Note: the PDK is modified. The flow below ran on IHP SG13G2 with a modified .lib file, in which the cells' delays, pin capacitances and power were randomly rescaled. The results are therefore not those of the original IHP SG13G2. The other PDK files (.lef, .gds, wire RC) are unchanged.

==> config.mk <==
export PLATFORM = ihp-sg13g2
export DESIGN_NAME = serial_addsub_flat
export DESIGN_NICKNAME = d
export VERILOG_FILES = /design/src/rtl/serial_addsub_pkg.sv /design/src/rtl/serial_addsub_if.sv /design/src/rtl/serial_addsub_fulladder.sv /design/src/rtl/serial_addsub.sv /design/src/flat_wrapper.sv
export SDC_FILE = /design/constraint.sdc
export NUM_CORES = 1
export LEC_CHECK = 0
export BUFFER_PORTS_ARGS = -buffer_cell sg13g2_buf_1
export CAP_MARGIN = 20
export CORE_MARGIN = 20
export CORE_UTILIZATION = 55
export CTS_BUF_LIST = sg13g2_buf_8 sg13g2_buf_16
export CTS_CLUSTER_SIZE = 8
export DETAILED_ROUTE_END_ITERATION = 7
export LIB_FILES = /design/modified/sg13g2_stdcell_typ_1p20V_25C.lib
export PLACE_DENSITY = 0.78
export SYNTH_ARGS = -nofsm -noshare
export SYNTH_HDL_FRONTEND = slang
export SYNTH_SLANG_ARGS = --single-unit
==> constraint.sdc <==
create_clock -name clk -period 2.3 [get_ports clk]
set_input_delay 0.115 -clock clk [delete_from_list [all_inputs] [get_ports clk]]
set_output_delay 0.115 -clock clk [all_outputs]
set_load 0.01 [all_outputs]
==> src/rtl/serial_addsub_pkg.sv <==
// Shared constants and FSM state encoding for the bit-serial digit add/subtract engine.
package calc_pkg;

    localparam int DIGIT_W   = 4;
    localparam int MAX_DIGIT = 9;

    localparam logic OP_ADD = 1'b0;
    localparam logic OP_SUB = 1'b1;

    typedef enum logic [2:0] {
        IDLE,
        SUM,
        FIX,
        NEGATE,
        DONE
    } state_e;

endpackage

==> src/rtl/serial_addsub_if.sv <==
// Request/result bundle between operand entry (master) and the serial add/sub engine (slave).
interface serial_addsub_if #(
    parameter int DIGIT_W = calc_pkg::DIGIT_W
);
    logic               start;
    logic [DIGIT_W-1:0] a;
    logic [DIGIT_W-1:0] b;
    logic               op;
    logic               busy;
    logic               done;
    logic [DIGIT_W:0]   res;
    logic               neg;
    logic               err;

    modport master (
        output start, a, b, op,
        input  busy, done, res, neg, err
    );

    modport slave (
        input  start, a, b, op,
        output busy, done, res, neg, err
    );
endinterface

==> src/rtl/serial_addsub_fulladder.sv <==
// Single-bit full adder cell used by the serial add/subtract datapath.
module fulladder (
    input  logic a,
    input  logic b,
    input  logic cin,
    output logic sum,
    output logic cout
);
    assign sum  = a ^ b ^ cin;
    assign cout = (a & b) | (cin & (a ^ b));
endmodule

==> src/rtl/serial_addsub.sv <==
// Bit-serial one-digit add/subtract engine: one fulladder pass per bit, optional
// second pass to turn a negative two's-complement difference into a magnitude.
//
// state  | meaning
// IDLE   | waiting for start; results held
// SUM    | serial a + b (or a + ~b + 1), one bit per edge
// FIX    | inspect final carry, publish result or schedule negation
// NEGATE | serial ~r + 1 to form magnitude of a negative difference
// DONE   | done pulse cycle, then back to IDLE
module serial_addsub #(
    parameter int DIGIT_W   = calc_pkg::DIGIT_W,
    parameter int MAX_DIGIT = calc_pkg::MAX_DIGIT
) (
    input logic           clk,
    input logic           rst,
    serial_addsub_if.slave bus
);
    import calc_pkg::*;

    localparam int                 CNT_W    = (DIGIT_W > 2) ? $clog2(DIGIT_W) : 1;
    localparam logic [CNT_W-1:0]   CNT_LAST = CNT_W'(DIGIT_W - 1);
    localparam logic [DIGIT_W-1:0] MAX_V    = DIGIT_W'(MAX_DIGIT);

    state_e             state_q, state_d;
    logic [DIGIT_W-1:0] sa_q, sa_d;
    logic [DIGIT_W-1:0] sb_q, sb_d;
    logic [DIGIT_W-1:0] r_q, r_d;
    logic               carry_q, carry_d;
    logic [CNT_W-1:0]   cnt_q, cnt_d;
    logic               op_q, op_d;
    logic               busy_q, busy_d;
    logic               done_q, done_d;
    logic [DIGIT_W:0]   res_q, res_d;
    logic               neg_q, neg_d;
    logic               err_q, err_d;

    logic               fa_sum;
    logic               fa_cout;
    logic [DIGIT_W-1:0] r_shift;

    fulladder u_fa (
        .a    (sa_q[0]),
        .b    (sb_q[0]),
        .cin  (carry_q),
        .sum  (fa_sum),
        .cout (fa_cout)
    );

    assign r_shift = {fa_sum, r_q[DIGIT_W-1:1]};

    always_comb begin
        state_d = state_q;
        sa_d    = sa_q;
        sb_d    = sb_q;
        r_d     = r_q;
        carry_d = carry_q;
        cnt_d   = cnt_q;
        op_d    = op_q;
        busy_d  = busy_q;
        done_d  = 1'b0;
        res_d   = res_q;
        neg_d   = neg_q;
        err_d   = err_q;

        case (state_q)
            IDLE: begin
                if (bus.start) begin
                    busy_d = 1'b1;
                    if ((bus.a > MAX_V) || (bus.b > MAX_V)) begin
                        err_d   = 1'b1;
                        res_d   = '0;
                        neg_d   = 1'b0;
                        state_d = DONE;
                    end else begin
                        sa_d    = bus.a;
                        sb_d    = bus.b ^ {DIGIT_W{bus.op}};
                        op_d    = bus.op;
                        carry_d = bus.op;
                        err_d   = 1'b0;
                        cnt_d   = '0;
                        state_d = SUM;
                    end
                end
            end

            SUM, NEGATE: begin
                r_d     = r_shift;
                sa_d    = sa_q >> 1;
                sb_d    = sb_q >> 1;
                carry_d = fa_cout;
                cnt_d   = cnt_q + 1'b1;
                if (cnt_q == CNT_LAST) begin
                    if (state_q == SUM) begin
                        state_d = FIX;
                    end else begin
                        res_d   = {1'b0, r_shift};
                        neg_d   = 1'b1;
                        done_d  = 1'b1;
                        busy_d  = 1'b0;
                        state_d = DONE;
                    end
                end
            end

            FIX: begin
                if (op_q == OP_ADD || carry_q) begin
                    // add keeps the carry as the result MSB; a subtract carry only means a >= b
                    res_d   = (op_q == OP_ADD) ? {carry_q, r_q} : {1'b0, r_q};
                    neg_d   = 1'b0;
                    done_d  = 1'b1;
                    busy_d  = 1'b0;
                    state_d = DONE;
                end else begin
                    sa_d    = ~r_q;
                    sb_d    = '0;
                    carry_d = 1'b1;
                    cnt_d   = '0;
                    state_d = NEGATE;
                end
            end

            DONE: begin
                // operand errors arrive here straight from IDLE and raise done one edge later
                if (done_q) begin
                    state_d = IDLE;
                end else begin
                    done_d = 1'b1;
                    busy_d = 1'b0;
                end
            end

            default: state_d = IDLE;
        endcase
    end

    always_ff @(posedge clk) begin
        if (rst) begin
            state_q <= IDLE;
            sa_q    <= '0;
            sb_q    <= '0;
            r_q     <= '0;
            carry_q <= 1'b0;
            cnt_q   <= '0;
            op_q    <= 1'b0;
            busy_q  <= 1'b0;
            done_q  <= 1'b0;
            res_q   <= '0;
            neg_q   <= 1'b0;
            err_q   <= 1'b0;
        end else begin
            state_q <= state_d;
            sa_q    <= sa_d;
            sb_q    <= sb_d;
            r_q     <= r_d;
            carry_q <= carry_d;
            cnt_q   <= cnt_d;
            op_q    <= op_d;
            busy_q  <= busy_d;
            done_q  <= done_d;
            res_q   <= res_d;
            neg_q   <= neg_d;
            err_q   <= err_d;
        end
    end

    assign bus.busy = busy_q;
    assign bus.done = done_q;
    assign bus.res  = res_q;
    assign bus.neg  = neg_q;
    assign bus.err  = err_q;

endmodule

==> src/flat_wrapper.sv <==
// flat-port wrapper written by rule: the top's interface ports become plain ports
module serial_addsub_flat import calc_pkg::*;
#(
    parameter int DIGIT_W   = calc_pkg::DIGIT_W,
    parameter int MAX_DIGIT = calc_pkg::MAX_DIGIT
)
  (clk, rst, bus_start, bus_a, bus_b, bus_op, bus_busy, bus_done, bus_res, bus_neg, bus_err);
  serial_addsub_if #(.DIGIT_W(DIGIT_W)) bus_i ();
  input logic clk;
  input logic rst;
  input wire logic [$bits(bus_i.start)-1:0] bus_start;
  input wire logic [$bits(bus_i.a)-1:0] bus_a;
  input wire logic [$bits(bus_i.b)-1:0] bus_b;
  input wire logic [$bits(bus_i.op)-1:0] bus_op;
  output wire logic [$bits(bus_i.busy)-1:0] bus_busy;
  output wire logic [$bits(bus_i.done)-1:0] bus_done;
  output wire logic [$bits(bus_i.res)-1:0] bus_res;
  output wire logic [$bits(bus_i.neg)-1:0] bus_neg;
  output wire logic [$bits(bus_i.err)-1:0] bus_err;
  assign bus_i.start = bus_start;
  assign bus_i.a = bus_a;
  assign bus_i.b = bus_b;
  assign bus_i.op = bus_op;
  assign bus_busy = bus_i.busy;
  assign bus_done = bus_i.done;
  assign bus_res = bus_i.res;
  assign bus_neg = bus_i.neg;
  assign bus_err = bus_i.err;
  serial_addsub #(.DIGIT_W(DIGIT_W), .MAX_DIGIT(MAX_DIGIT)) u_core (.clk(clk), .rst(rst), .bus(bus_i));
endmodule
==> ihp-sg13g2_excerpts/config.mk <==
# From ihp-sg13g2/config.mk (excerpt)
# The design's config.mk overrides what is set with ?=.
export DONT_USE_CELLS += \
sg13g2_lgcp_1 \
sg13g2_sighold \
sg13g2_slgcp_1 \
sg13g2_dfrbp_2
export IO_PLACER_V ?= Metal2
export IO_PLACER_H ?= Metal3
export CORE_MARGIN ?= 17.5
export PLACE_DENSITY ?= 0.65
export MIN_ROUTING_LAYER    ?= Metal2
export MAX_ROUTING_LAYER    ?= Metal5
==> ihp-sg13g2_excerpts/tech.lef <==
# From ihp-sg13g2/lef/sg13g2_tech.lef (excerpt)
LAYER Metal2
  TYPE ROUTING ;
  DIRECTION VERTICAL ;
  PITCH 0.48 ;
  WIDTH 0.20 ;
END Metal2
LAYER Metal3
  TYPE ROUTING ;
  DIRECTION HORIZONTAL ;
  PITCH 0.42 ;
  WIDTH 0.20 ;
END Metal3
LAYER Metal4
  TYPE ROUTING ;
  DIRECTION VERTICAL ;
  PITCH 0.48 ;
  WIDTH 0.20 ;
END Metal4
LAYER Metal5
  TYPE ROUTING ;
  DIRECTION HORIZONTAL ;
  PITCH 0.42 ;
  WIDTH 0.20 ;
END Metal5
# From ihp-sg13g2/lef/sg13g2_stdcell.lef (excerpt)
SITE CoreSite
  CLASS CORE ;
  SIZE 0.48 BY 3.78 ;
END CoreSite
==> ihp-sg13g2_excerpts/setRC.tcl <==
# From ihp-sg13g2/setRC.tcl (excerpt)
# Resistance in kohm and capacitance in pF, per um of wire. Final timing uses extracted values instead.
set_layer_rc -layer Metal2 -resistance 2.53519E-03 -capacitance 1.69121E-04
set_layer_rc -layer Metal3 -resistance 1.54329E-03 -capacitance 1.82832E-04
set_layer_rc -layer Metal4 -resistance 6.31424E-04 -capacitance 1.66454E-04
set_layer_rc -layer Metal5 -resistance 6.84051E-04 -capacitance 8.57431E-05
set_wire_rc -signal -resistance 2.07259E-03 -capacitance 1.73072E-04
set_wire_rc -clock -resistance 2.48603E-03 -capacitance 1.44812E-04
==> ihp-sg13g2_excerpts/modified/cells.lib <==
/* modified .lib: these are not the original PDK's values */
/* An excerpt, not the whole library; the values are the modified ones that the flow read. Cells:
   for some kinds of gate, the type with the most total area after synthesis. It also covers part of
   the worst setup path after synthesis. Delay tables are given for some arcs of that path, cut to
   the rows and columns near its slews and loads. Of an arc's conditions, only those that set its
   delay on the path are kept. Further tables are examples, with their first few index points only.
   Other cells, attributes and tables are omitted. */
/* /design/modified/sg13g2_stdcell_typ_1p20V_25C.lib (modified) */
library (sg13g2_stdcell_typ_1p20V_25C) {
  delay_model : table_lookup;
  capacitive_load_unit (1,pf);
  leakage_power_unit : "1pW";
  time_unit : "1ns";
  voltage_unit : "1V";
  nom_voltage : 1.2;
  power_lut_template (POWER_7x7ds1) {
    variable_1 : input_transition_time;
    variable_2 : total_output_net_capacitance;
  }
  lu_table_template (TIMING_DELAY_7x7ds1) {
    variable_1 : input_net_transition;
    variable_2 : total_output_net_capacitance;
  }
  power_lut_template (passive_POWER_7x1ds1) {
    variable_1 : input_transition_time;
  }
  cell (sg13g2_a21o_1) {
    area : 12.7008;
    pin (X) {
      direction : "output";
      function : "((A1*A2)+B1)";
      max_capacitance : 0.3;
      timing () {
        related_pin : "A2";
        timing_sense : positive_unate;
        timing_type : combinational;
        when : "!B1";
        cell_fall (TIMING_DELAY_7x7ds1) {
          index_1 ("0.0186, 0.0966, 0.174");
          index_2 ("0.001, 0.0234");
          values ( \
            "0.111614, 0.183187", \
            "0.146302, 0.218606", \
            "0.170444, 0.244274" \
          );
        }
      }
    }
    pin (A1) {
      direction : "input";
      capacitance : 0.00279911;
    }
    pin (A2) {
      direction : "input";
      capacitance : 0.00289156;
    }
    pin (B1) {
      direction : "input";
      capacitance : 0.00271058;
    }
  }
  cell (sg13g2_a21oi_1) {
    area : 9.072;
    cell_leakage_power : 222.085;
    pin (Y) {
      direction : "output";
      function : "!((A1*A2)+B1)";
      max_capacitance : 0.3;
      timing () {
        related_pin : "A2";
        timing_sense : negative_unate;
        timing_type : combinational;
        cell_fall (TIMING_DELAY_7x7ds1) {
          index_1 ("0.0186, 0.0966");
          index_2 ("0.001, 0.0234");
          values ( \
            "0.0485363, 0.15345", \
            "0.080503, 0.194897" \
          );
        }
      }
      internal_power () {
        related_pin : "B1";
        rise_power (POWER_7x7ds1) {
          index_1 ("0.0186, 0.0966");
          index_2 ("0.001, 0.0234");
          values ( \
            "0.00143311, 0.00171904", \
            "0.00139512, 0.00156001" \
          );
        }
      }
    }
    pin (A1) {
      direction : "input";
      capacitance : 0.00310434;
    }
    pin (A2) {
      direction : "input";
      capacitance : 0.00314097;
    }
    pin (B1) {
      direction : "input";
      capacitance : 0.00296464;
    }
  }
  cell (sg13g2_a21oi_2) {
    area : 14.5152;
    pin (Y) {
      direction : "output";
      function : "!((A1*A2)+B1)";
      max_capacitance : 0.6;
      timing () {
        related_pin : "A1";
        timing_sense : negative_unate;
        timing_type : combinational;
        cell_rise (TIMING_DELAY_7x7ds1) {
          index_1 ("0.0186, 0.0966");
          index_2 ("0.001, 0.0468");
          values ( \
            "0.047385, 0.198157", \
            "0.0747007, 0.234091" \
          );
        }
      }
    }
    pin (A1) {
      direction : "input";
      capacitance : 0.00598743;
    }
    pin (A2) {
      direction : "input";
      capacitance : 0.00626269;
    }
    pin (B1) {
      direction : "input";
      capacitance : 0.00580931;
    }
  }
  cell (sg13g2_and2_1) {
    area : 9.072;
    cell_leakage_power : 220.176;
    pin (X) {
      direction : "output";
      function : "(A*B)";
      max_capacitance : 0.3;
      timing () {
        related_pin : "A";
        timing_sense : positive_unate;
        timing_type : combinational;
        cell_rise (TIMING_DELAY_7x7ds1) {
          index_1 ("0.0186, 0.0966");
          index_2 ("0.001, 0.0234, 0.039");
          values ( \
            "0.0682864, 0.139134, 0.184149", \
            "0.101442, 0.173292, 0.218228" \
          );
        }
      }
    }
    pin (A) {
      direction : "input";
      capacitance : 0.00284767;
    }
    pin (B) {
      direction : "input";
      capacitance : 0.00284045;
    }
  }
  cell (sg13g2_buf_1) {
    area : 7.2576;
    cell_leakage_power : 169.888;
    pin (X) {
      direction : "output";
      function : "A";
      max_capacitance : 0.3;
    }
    pin (A) {
      direction : "input";
      capacitance : 0.00217285;
    }
  }
  cell (sg13g2_buf_4) {
    area : 14.5152;
    pin (X) {
      direction : "output";
      function : "A";
      max_capacitance : 1.2;
      timing () {
        related_pin : "A";
        timing_sense : positive_unate;
        timing_type : combinational;
        cell_fall (TIMING_DELAY_7x7ds1) {
          index_1 ("0.0186, 0.0966");
          index_2 ("0.001, 0.0936");
          values ( \
            "0.0480823, 0.0975174", \
            "0.0768807, 0.127092" \
          );
        }
      }
    }
    pin (A) {
      direction : "input";
      capacitance : 0.00355406;
    }
  }
  cell (sg13g2_dfrbpq_1) {
    area : 48.9888;
    cell_leakage_power : 561.568;
    pin (Q) {
      direction : "output";
      function : "IQ";
      max_capacitance : 0.3;
      timing () {
        related_pin : "CLK";
        timing_sense : non_unate;
        timing_type : rising_edge;
        cell_rise (TIMING_DELAY_7x7ds1) {
          index_1 ("0.0186, 0.0966");
          index_2 ("0.001, 0.0234");
          values ( \
            "0.112545, 0.15952", \
            "0.139596, 0.186985" \
          );
        }
      }
    }
    pin (CLK) {
      direction : "input";
      capacitance : 0.00252041;
      internal_power () {
        rise_power (passive_POWER_7x1ds1) {
          index_1 ("0.0186, 0.0966");
          values ( \
            "0.0108259, 0.0104473" \
          );
        }
      }
    }
    pin (D) {
      direction : "input";
      capacitance : 0.00129185;
    }
    pin (RESET_B) {
      direction : "input";
      capacitance : 0.00462886;
    }
    ff (IQ,IQN) {
      clear : "RESET_B'";
      clocked_on : "CLK";
      next_state : "D";
    }
  }
  cell (sg13g2_inv_1) {
    area : 5.4432;
    cell_leakage_power : 95.1348;
    pin (Y) {
      direction : "output";
      function : "!(A)";
      max_capacitance : 0.3;
      timing () {
        related_pin : "A";
        timing_sense : negative_unate;
        timing_type : combinational;
        cell_rise (TIMING_DELAY_7x7ds1) {
          index_1 ("0.0186, 0.0966");
          index_2 ("0.001, 0.0234, 0.039");
          values ( \
            "0.0131614, 0.054334, 0.0820077", \
            "0.0254934, 0.0815226, 0.110299" \
          );
        }
      }
    }
    pin (A) {
      direction : "input";
      capacitance : 0.00369901;
    }
  }
  cell (sg13g2_mux2_1) {
    area : 18.144;
    cell_leakage_power : 495.141;
    pin (X) {
      direction : "output";
      function : "(!S*A0)+(S*A1)";
      max_capacitance : 0.3;
      timing () {
        related_pin : "A0";
        timing_sense : positive_unate;
        timing_type : combinational;
        cell_rise (TIMING_DELAY_7x7ds1) {
          index_1 ("0.0186, 0.0966, 0.174");
          index_2 ("0.001, 0.0234, 0.039");
          values ( \
            "0.0575442, 0.108982, 0.141314", \
            "0.0834113, 0.135091, 0.167494", \
            "0.101014, 0.153344, 0.185851" \
          );
        }
      }
    }
    pin (A0) {
      direction : "input";
      capacitance : 0.00358691;
    }
    pin (A1) {
      direction : "input";
      capacitance : 0.00372115;
    }
    pin (S) {
      direction : "input";
      capacitance : 0.0065149;
    }
  }
  cell (sg13g2_nand2_1) {
    area : 7.2576;
    cell_leakage_power : 112.931;
    pin (Y) {
      direction : "output";
      function : "!(A*B)";
      max_capacitance : 0.3;
      timing () {
        related_pin : "A";
        timing_sense : negative_unate;
        timing_type : combinational;
        cell_rise (TIMING_DELAY_7x7ds1) {
          index_1 ("0.0186, 0.0966");
          index_2 ("0.001, 0.0234, 0.039");
          values ( \
            "0.0149939, 0.0573278, 0.0858634", \
            "0.0288457, 0.0854786, 0.115032" \
          );
        }
      }
    }
    pin (A) {
      direction : "input";
      capacitance : 0.00337654;
    }
    pin (B) {
      direction : "input";
      capacitance : 0.0034844;
    }
  }
  cell (sg13g2_nor2b_1) {
    area : 9.072;
    cell_leakage_power : 286.568;
    pin (Y) {
      direction : "output";
      function : "!(A+!B_N)";
      max_capacitance : 0.3;
      timing () {
        related_pin : "B_N";
        timing_sense : positive_unate;
        timing_type : combinational;
        cell_rise (TIMING_DELAY_7x7ds1) {
          index_1 ("0.0186, 0.0966");
          index_2 ("0.001, 0.0234");
          values ( \
            "0.0575125, 0.162559", \
            "0.0843432, 0.189588" \
          );
        }
      }
      internal_power () {
        related_pin : "B_N";
        rise_power (POWER_7x7ds1) {
          index_1 ("0.0186, 0.0966");
          index_2 ("0.001, 0.0234");
          values ( \
            "0.00318706, 0.00330924", \
            "0.00311429, 0.00327067" \
          );
        }
      }
    }
    pin (A) {
      direction : "input";
      capacitance : 0.00248496;
    }
    pin (B_N) {
      direction : "input";
      capacitance : 0.00192604;
    }
  }
  cell (sg13g2_o21ai_1) {
    area : 9.072;
    cell_leakage_power : 145.636;
    pin (Y) {
      direction : "output";
      function : "!((A1+A2)*B1)";
      max_capacitance : 0.3;
      timing () {
        related_pin : "A1";
        timing_sense : negative_unate;
        timing_type : combinational;
        cell_rise (TIMING_DELAY_7x7ds1) {
          index_1 ("0.0186, 0.0966, 0.174");
          index_2 ("0.001, 0.0234");
          values ( \
            "0.0541416, 0.181138", \
            "0.0772321, 0.207386", \
            "0.092246, 0.22985" \
          );
        }
      }
    }
    pin (A1) {
      direction : "input";
      capacitance : 0.00364127;
    }
    pin (A2) {
      direction : "input";
      capacitance : 0.00360785;
    }
    pin (B1) {
      direction : "input";
      capacitance : 0.0034664;
    }
  }
  cell (sg13g2_or2_1) {
    area : 9.072;
    cell_leakage_power : 143.619;
    pin (X) {
      direction : "output";
      function : "(A+B)";
      max_capacitance : 0.3;
    }
    pin (A) {
      direction : "input";
      capacitance : 0.00227125;
    }
    pin (B) {
      direction : "input";
      capacitance : 0.00211335;
    }
  }
  cell (sg13g2_or3_1) {
    area : 12.7008;
    pin (X) {
      direction : "output";
      function : "(A+B+C)";
      max_capacitance : 0.3;
      timing () {
        related_pin : "B";
        timing_sense : positive_unate;
        timing_type : combinational;
        cell_fall (TIMING_DELAY_7x7ds1) {
          index_1 ("0.0186, 0.0966, 0.174");
          index_2 ("0.001, 0.0234, 0.039");
          values ( \
            "0.10761, 0.170599, 0.202384", \
            "0.131268, 0.194483, 0.22661", \
            "0.148822, 0.213365, 0.245704" \
          );
        }
      }
    }
    pin (A) {
      direction : "input";
      capacitance : 0.00238669;
    }
    pin (B) {
      direction : "input";
      capacitance : 0.00232542;
    }
    pin (C) {
      direction : "input";
      capacitance : 0.00221083;
    }
  }
  cell (sg13g2_tiehi) {
    area : 7.2576;
    cell_leakage_power : 98.7124;
    pin (L_HI) {
      direction : "output";
      function : "1";
    }
  }
  cell (sg13g2_xor2_1) {
    area : 14.5152;
    cell_leakage_power : 284.618;
    pin (X) {
      direction : "output";
      function : "(A^B)";
      max_capacitance : 0.3;
      timing () {
        related_pin : "A";
        timing_sense : non_unate;
        timing_type : combinational;
        cell_rise (TIMING_DELAY_7x7ds1) {
          index_1 ("0.0186, 0.0966, 0.174");
          index_2 ("0.001, 0.0234, 0.039");
          values ( \
            "0.04933, 0.16016, 0.236068", \
            "0.0733653, 0.187964, 0.264119", \
            "0.088074, 0.211369, 0.288161" \
          );
        }
      }
    }
    pin (A) {
      direction : "input";
      capacitance : 0.00712413;
    }
    pin (B) {
      direction : "input";
      capacitance : 0.00636816;
    }
  }
}
Results with the modified .lib:
Word-level counts from Yosys, hierarchy flattened
Cells that the tools add are included.
{ "totals": {"mem_bits_rw": 0, "rom_bits": 0, "n_memories": 0, "latch_bits": 0, "reg_bits": 28, "word_cells": 97, "output_inout_bits": 9} }
{ "classes": {"add_sub_neg": 1, "n_mul": 0, "magnitude_cmp": 2, "n_bitwise": 9, "eq_ne": 14, "mux": 47, "div": 0, "reduce_logical": 12, "shifts": 0} }
{ "ops": {"columns": ["op", "n"], "rows": [
  ["$mux W5", 6],
  ["$mux W4", 6],
  ["$pmux W4 S3", 2],
  ["$mux W3", 6],
  ["$mux W1", 17],
  ["$pmux W5 S3", 1],
  ["$pmux W3 S4", 1],
  ["$reduce_and A6 Y1", 2],
  ["$ne A2 B2 Y1 const B", 5],
  ["$pmux W1 S3", 3],
  ["$gt A4 B4 Y1 const B", 2],
  ["$ne A2 B1 Y1 const B", 4],
  ["$eq A3 B2 Y1 const B", 2],
  ["$mux W2", 3],
  ["$pmux W2 S3", 1],
  ["$reduce_and A3 Y1", 2],
  ["$not A4 Y4", 1],
  ["$pmux W1 S4", 1],
  ["$reduce_and A4 Y1", 1],
  ["$reduce_bool A4 Y1", 1],
  ["$xor A4 B4 Y4", 1],
  ["$eq A3 B1 Y1 const B", 1],
  ["$eq A3 B3 Y1 const B", 1],
  ["$logic_not A3 Y1", 1],
  ["other kinds (10)", 14]
]} }

Longest topological paths before layout
{ "depth": {"depth_word": 5, "depth_mapped": 8, "mapped_depth_nobuf": 5} }

Cells and area by module
A second synthesis with hierarchy kept.
{ "unflattened": {"cells_unflattened": 196, "area_unflattened_um2": 3067.8} }
{ "modules_own_cells": {"columns": ["mod", "area_per_inst_um2", "instances", "cells_per_inst"], "rows": [
  ["serial_addsub", 3015.2, 1, 191],
  ["fulladder", 52.6, 1, 5]
]} }

Worst setup path before layout
No wires, ideal clock.
{ "synth_timing": {"path_kind": "register to register", "startpoint": "register u_core.op_q", "endpoint": "register u_core.sa_q[3]", "path_slack_ps": 1496, "period_less_slack_ps": 804, "stages_incl_launch_ff": 7, "setup_ps": 89, "t_required_ps": 2211, "arrival_ps": 714, "cell_sequence": "dfrbpq_1 > nor2b_1 > a21oi_1 > a21o_1 > buf_4 > or3_1 > a21oi_2"} }
{ "synth_via": {"elab_chain_cells": 4} }
{ "synth_lines": {"columns": ["item", "line", "text"], "rows": [
  ["from (decl)", "serial_addsub.sv:30", "logic op_q, op_d;"],
  ["from (signal assigned)", "serial_addsub.sv:157", "op_q <= op_d;"],
  ["$not A1 Y1", "serial_addsub.sv:106", "if (op_q == OP_ADD || carry_q) begin"],
  ["$logic_or A1 B1 Y1", "serial_addsub.sv:106", null],
  ["$ne A2 B2 Y1 (no line)", null, null],
  ["$reduce_and A4 Y1 (no line)", null, null],
  ["to (signal assigned)", "serial_addsub.sv:139", "sa_q <= '0;"],
  ["to (signal assigned)", "serial_addsub.sv:152", "sa_q <= sa_d;"],
  ["to (decl)", "serial_addsub.sv:25", "logic [DIGIT_W-1:0] sa_q, sa_d;"]
]} }
No other way between the ends.
A chain may end at the register's enable or synchronous reset.

Worst setup path after layout
{ "layout_timing": {"startpoint": "register u_core.op_q", "endpoint": "register u_core.sb_q[0]"} }
{ "layout_via": {"elab_chain_cells": 4} }
{ "layout_lines": {"columns": ["item", "line", "text"], "rows": [
  ["$not A1 Y1", "serial_addsub.sv:106", null],
  ["$logic_or A1 B1 Y1", "serial_addsub.sv:106", null],
  ["$ne A2 B2 Y1 (no line)", null, null],
  ["$reduce_and A4 Y1 (no line)", null, null],
  ["to (signal assigned)", "serial_addsub.sv:140", "sb_q <= '0;"],
  ["to (signal assigned)", "serial_addsub.sv:153", "sb_q <= sb_d;"],
  ["to (decl)", "serial_addsub.sv:26", "logic [DIGIT_W-1:0] sb_q, sb_d;"]
]} }
No other way between the ends.

Use of the excerpt's cells after synthesis
{ "synth_cell_usage": {"columns": ["cell_type", "n", "total_area_um2"], "rows": [
  ["dfrbpq_1", 28, 1371.7],
  ["a21oi_1", 19, 172.4],
  ["nor2b_1", 16, 145.2],
  ["o21ai_1", 13, 117.9],
  ["nand2_1", 14, 101.6],
  ["inv_1", 13, 70.8],
  ["xor2_1", 4, 58.1],
  ["mux2_1", 3, 54.4],
  ["buf_1", 7, 50.8],
  ["a21o_1", 3, 38.1],
  ["buf_4", 2, 29.0],
  ["and2_1", 3, 27.2],
  ["or2_1", 2, 18.1],
  ["a21oi_2", 1, 14.5],
  ["or3_1", 1, 12.7],
  ["tiehi", 1, 7.3],
  ["types not in the excerpt (13)", 55, 634.9],
  ["total", 185, 2924.7]
]} }

Cell delays on the worst setup path before layout
No wires, ideal clock.
{ "synth_launch": {"path_kind": "register to register", "launch_clk_at_ns": 0.0000} }
{ "synth_path_arcs": {"columns": ["cell_type", "pins", "edge_in_out", "input_transition_ns", "output_load_pF", "cell_delay_ns"], "rows": [
  ["dfrbpq_1", "CLK to Q", "rise to rise", 0.0000, 0.0079, 0.1206],
  ["nor2b_1", "B_N to Y", "rise to rise", 0.0315, 0.0121, 0.1140],
  ["a21oi_1", "A2 to Y", "rise to fall", 0.0959, 0.0028, 0.0896],
  ["a21o_1", "A2 to X", "fall to fall", 0.0506, 0.0034, 0.1336],
  ["buf_4", "A to X", "fall to fall", 0.0322, 0.0420, 0.0750],
  ["or3_1", "B to X", "fall to fall", 0.0358, 0.0060, 0.1270],
  ["a21oi_2", "A1 to Y", "fall to rise", 0.0366, 0.0013, 0.0546]
]} }
{ "synth_capture": {"arrival_ns": 0.7144, "t_required_ns": 2.2105, "path_slack_ns": 1.4961} }

Results with the modified .lib:
==> results.sh <==
export IMPL_die_h_microns=112.9
export IMPL_ys_seq_elements=28
export IMPL_status="finished, final reports clean"
export IMPL_r2r_end="u_core.sb_q[0]"
export IMPL_postCtsHoldBufs=0
export IMPL_fillers=266
export IMPL_antenna_found_initial=0
export IMPL_drt_metal2_wl_microns=2765
export IMPL_area_growth_pct=13.21
export IMPL_start_util_pct=59.31
export IMPL_core_area_sq_um=4932
export IMPL_grt_overflow=0
export IMPL_numCtsBuffers=5
export IMPL_irDropWorstVdd_mv=3.237
export IMPL_diodes=0
export IMPL_wl_microns=4921
export IMPL_vias_per_cell=5.970
export IMPL_layout_min_cycle_time_ns=1.123
export IMPL_ys_warnings_count=1
export IMPL_drive_gt1_share_pct=2.954
export IMPL_crit_fanout=8
export IMPL_finalMaxSlewViolations=0
export IMPL_synth_cell_types=29
export IMPL_ys_seq_area_share_pct=46.90
export IMPL_routed_wl_metal4_microns=106
export IMPL_finalSetupViolCount=0
export IMPL_clockBufferDepth=2
export IMPL_synth_cells=185
export IMPL_finalSetupTns_ns=0
export IMPL_hold_violations=0
export IMPL_required_ns=2.32
export IMPL_grt_pass1_wl_microns=8100
export IMPL_path_class="register to register"
export IMPL_grt_max_degree=9
export IMPL_nNetsFinal=251
export IMPL_ant_nets=0
export IMPL_power_density_nw_per_um2=490.6
export IMPL_cts_tree="done"
export IMPL_portBuffers=20
export IMPL_dieArea_sq_um=12750
export IMPL_post_route_util_pct=67.15
export IMPL_hpwl_microns=3921
export IMPL_mostFrequentLayoutCells="buf_1 (33), dfrbpq_1 (28), tiehi (28)"
export IMPL_first_pass_iters=4
export IMPL_p_leak_nw=184.0
export IMPL_start_kind="register"
export IMPL_taps=0
export IMPL_ios=21
export IMPL_num_rows=18
export IMPL_insertion_delay_ns=0.11
export IMPL_max_slew_margin_pct=91.58
export IMPL_die_w_microns=112.9
export IMPL_htreeDepth=2
export IMPL_seqCellArea_sq_um=1372
export IMPL_r2r_cells=7
export IMPL_worst_slew_pin_slew_ns=0.2112
export IMPL_crit_arrival_ns=1.14
export IMPL_hold_start="rst"
export IMPL_mostFrequentLayoutCell="buf_1"
export IMPL_gp_congestion=0.4956
export IMPL_wl_per_cell_microns=20.76
export IMPL_dr_first_iter_drc_count=54
export IMPL_finalPower_mw=1.624
export IMPL_vias=1415
export IMPL_fin_skew_ns=0.001995
export IMPL_fmax_mhz=890.5
export IMPL_drv_fanout=0
export IMPL_syn_mean_instance_area_sq_um=15.81
export IMPL_cts_sinks=28
export IMPL_rsz0062_at_grt="no"
export IMPL_clk_pin_slew_ns=0.02
export IMPL_cts_resized=0
export IMPL_hp_class="input pin to register"
export IMPL_grt_use_total_pct=5.608
export IMPL_fin_crit_sh_pct=48.82
export IMPL_synthesis_area_sq_um=2925
export IMPL_grt_pass1_vias=1370
export IMPL_clock_root_buffer="buf_8"
export IMPL_cts_setup_buffers=0
export IMPL_drv_cap=0
export IMPL_hold_depth=2
export IMPL_drc=0
export IMPL_metal3_length_microns=2049
export IMPL_endpoint_kind="register"
export IMPL_r2r_setup_slack_ns=1.18
export IMPL_multi_input_area_sq_um=1308
export IMPL_worst_r2r_startpoint="u_core.op_q"
export IMPL_hold_path_endpoint="u_core.cnt_q[0]"
## registers in the layout (all words and copies together) (netlist names)
name,count
u_core.bus.err,1
u_core.bus.busy,1
u_core.carry_q,1
u_core.sb_q,4
u_core.bus.done,1
u_core.bus.neg,1
u_core.sa_q,4
u_core.bus.res,5
u_core.state_q,3
u_core.r_q,4
u_core.op_q,1
u_core.cnt_q,2
## how the worst max path moves through the flow
stage / to / startpoint
global placement: u_core.sb_q[1] / bus_b[2]
floorplan: u_core.sa_q[3] / u_core.op_q
CTS: u_core.sb_q[0] / u_core.op_q
detailed placement: u_core.sb_q[0] / bus_b[2]
finish: u_core.sb_q[0] / u_core.op_q
global route: u_core.sb_q[0] / u_core.op_q
## routing by layer
metal   share of wire, %  vias to the layer above  GRT usage, %
Metal5                 0                        -             0
Metal4               2.2                        0             0
Metal3                42                       34         8.276
Metal2                56                      635         15.03
Metal1                 -                      746             -
## final cells by class
class,instances,share of cell area [%]
flip-flops and latches,28,41.42
multi-input cells,130,39.51
repair buffers,33,7.233
tie cells,28,6.137
clock buffers,5,3.562
inverters,13,2.137
## per-stage QoR
stage	setup slack (ns)	cell area, sq um	hold slack, ns	instances
after floorplan	1.496	3121	0.1954	212
after global placement	1.185	3193	0.2074	232
after detailed placement	1.122	3193	0.2139	232
after CTS	1.180	3311	0.1652	237
after global routing	1.086	3311	0.1757	237
final	1.177	3311	0.1721	237
## worst max-delay path: stages (launching register included)
cell and delay (ns):
dfrbpq_1 0.14, nor2b_1 0.15, a21oi_1 0.11, a21o_1 0.20, buf_1 0.14, buf_1 0.12, a221oi_1 0.13, nor3_1 0.05
## synth_stat cells (all sizes together)
cell type / instances / share of area, %
nor2: 8 / 2.0
or2: 2 / 0.62
o21ai: 13 / 4.0
and2: 3 / 0.93
nand3b: 4 / 1.7
nor3: 14 / 4.3
inv: 13 / 2.4
a221oi: 11 / 5.5
or3: 1 / 0.43
nand2: 14 / 3.5
tiehi: 1 / 0.25
nand4: 2 / 0.74
mux2: 3 / 1.9
dfrbpq: 28 / 47
a21oi: 20 / 6.4
buf: 13 / 5.7
nor2b: 17 / 5.4
a21o: 3 / 1.3
xor2: 4 / 2.0
xnor2: 2 / 0.99
nand3: 2 / 0.62
a22oi: 4 / 1.5
nand2b: 3 / 0.93
## cell families (layout without fill, tap and decap cells)
logic type             after synthesis  in the layout  share of synthesized area (%)
multiplexers                         3              3                          1.861
other                                1             28                         0.2482
AND/OR/NAND/NOR                     70             70                          21.22
buffers and inverters               26             51                          8.127
AO/OA/AOI/OAI                       51             51                          18.67
flip-flops                          28             28                          46.90
XOR/XNOR                             6              6                          2.978
## where the power goes
part           total (mW)  switching [mW]  internal [mW]
Clock               0.212           0.103          0.109
Combinational       0.501           0.319          0.181
Sequential          0.912          0.0749          0.837
Total                1.62           0.497           1.13
Power figures use the tool's default switching activity.
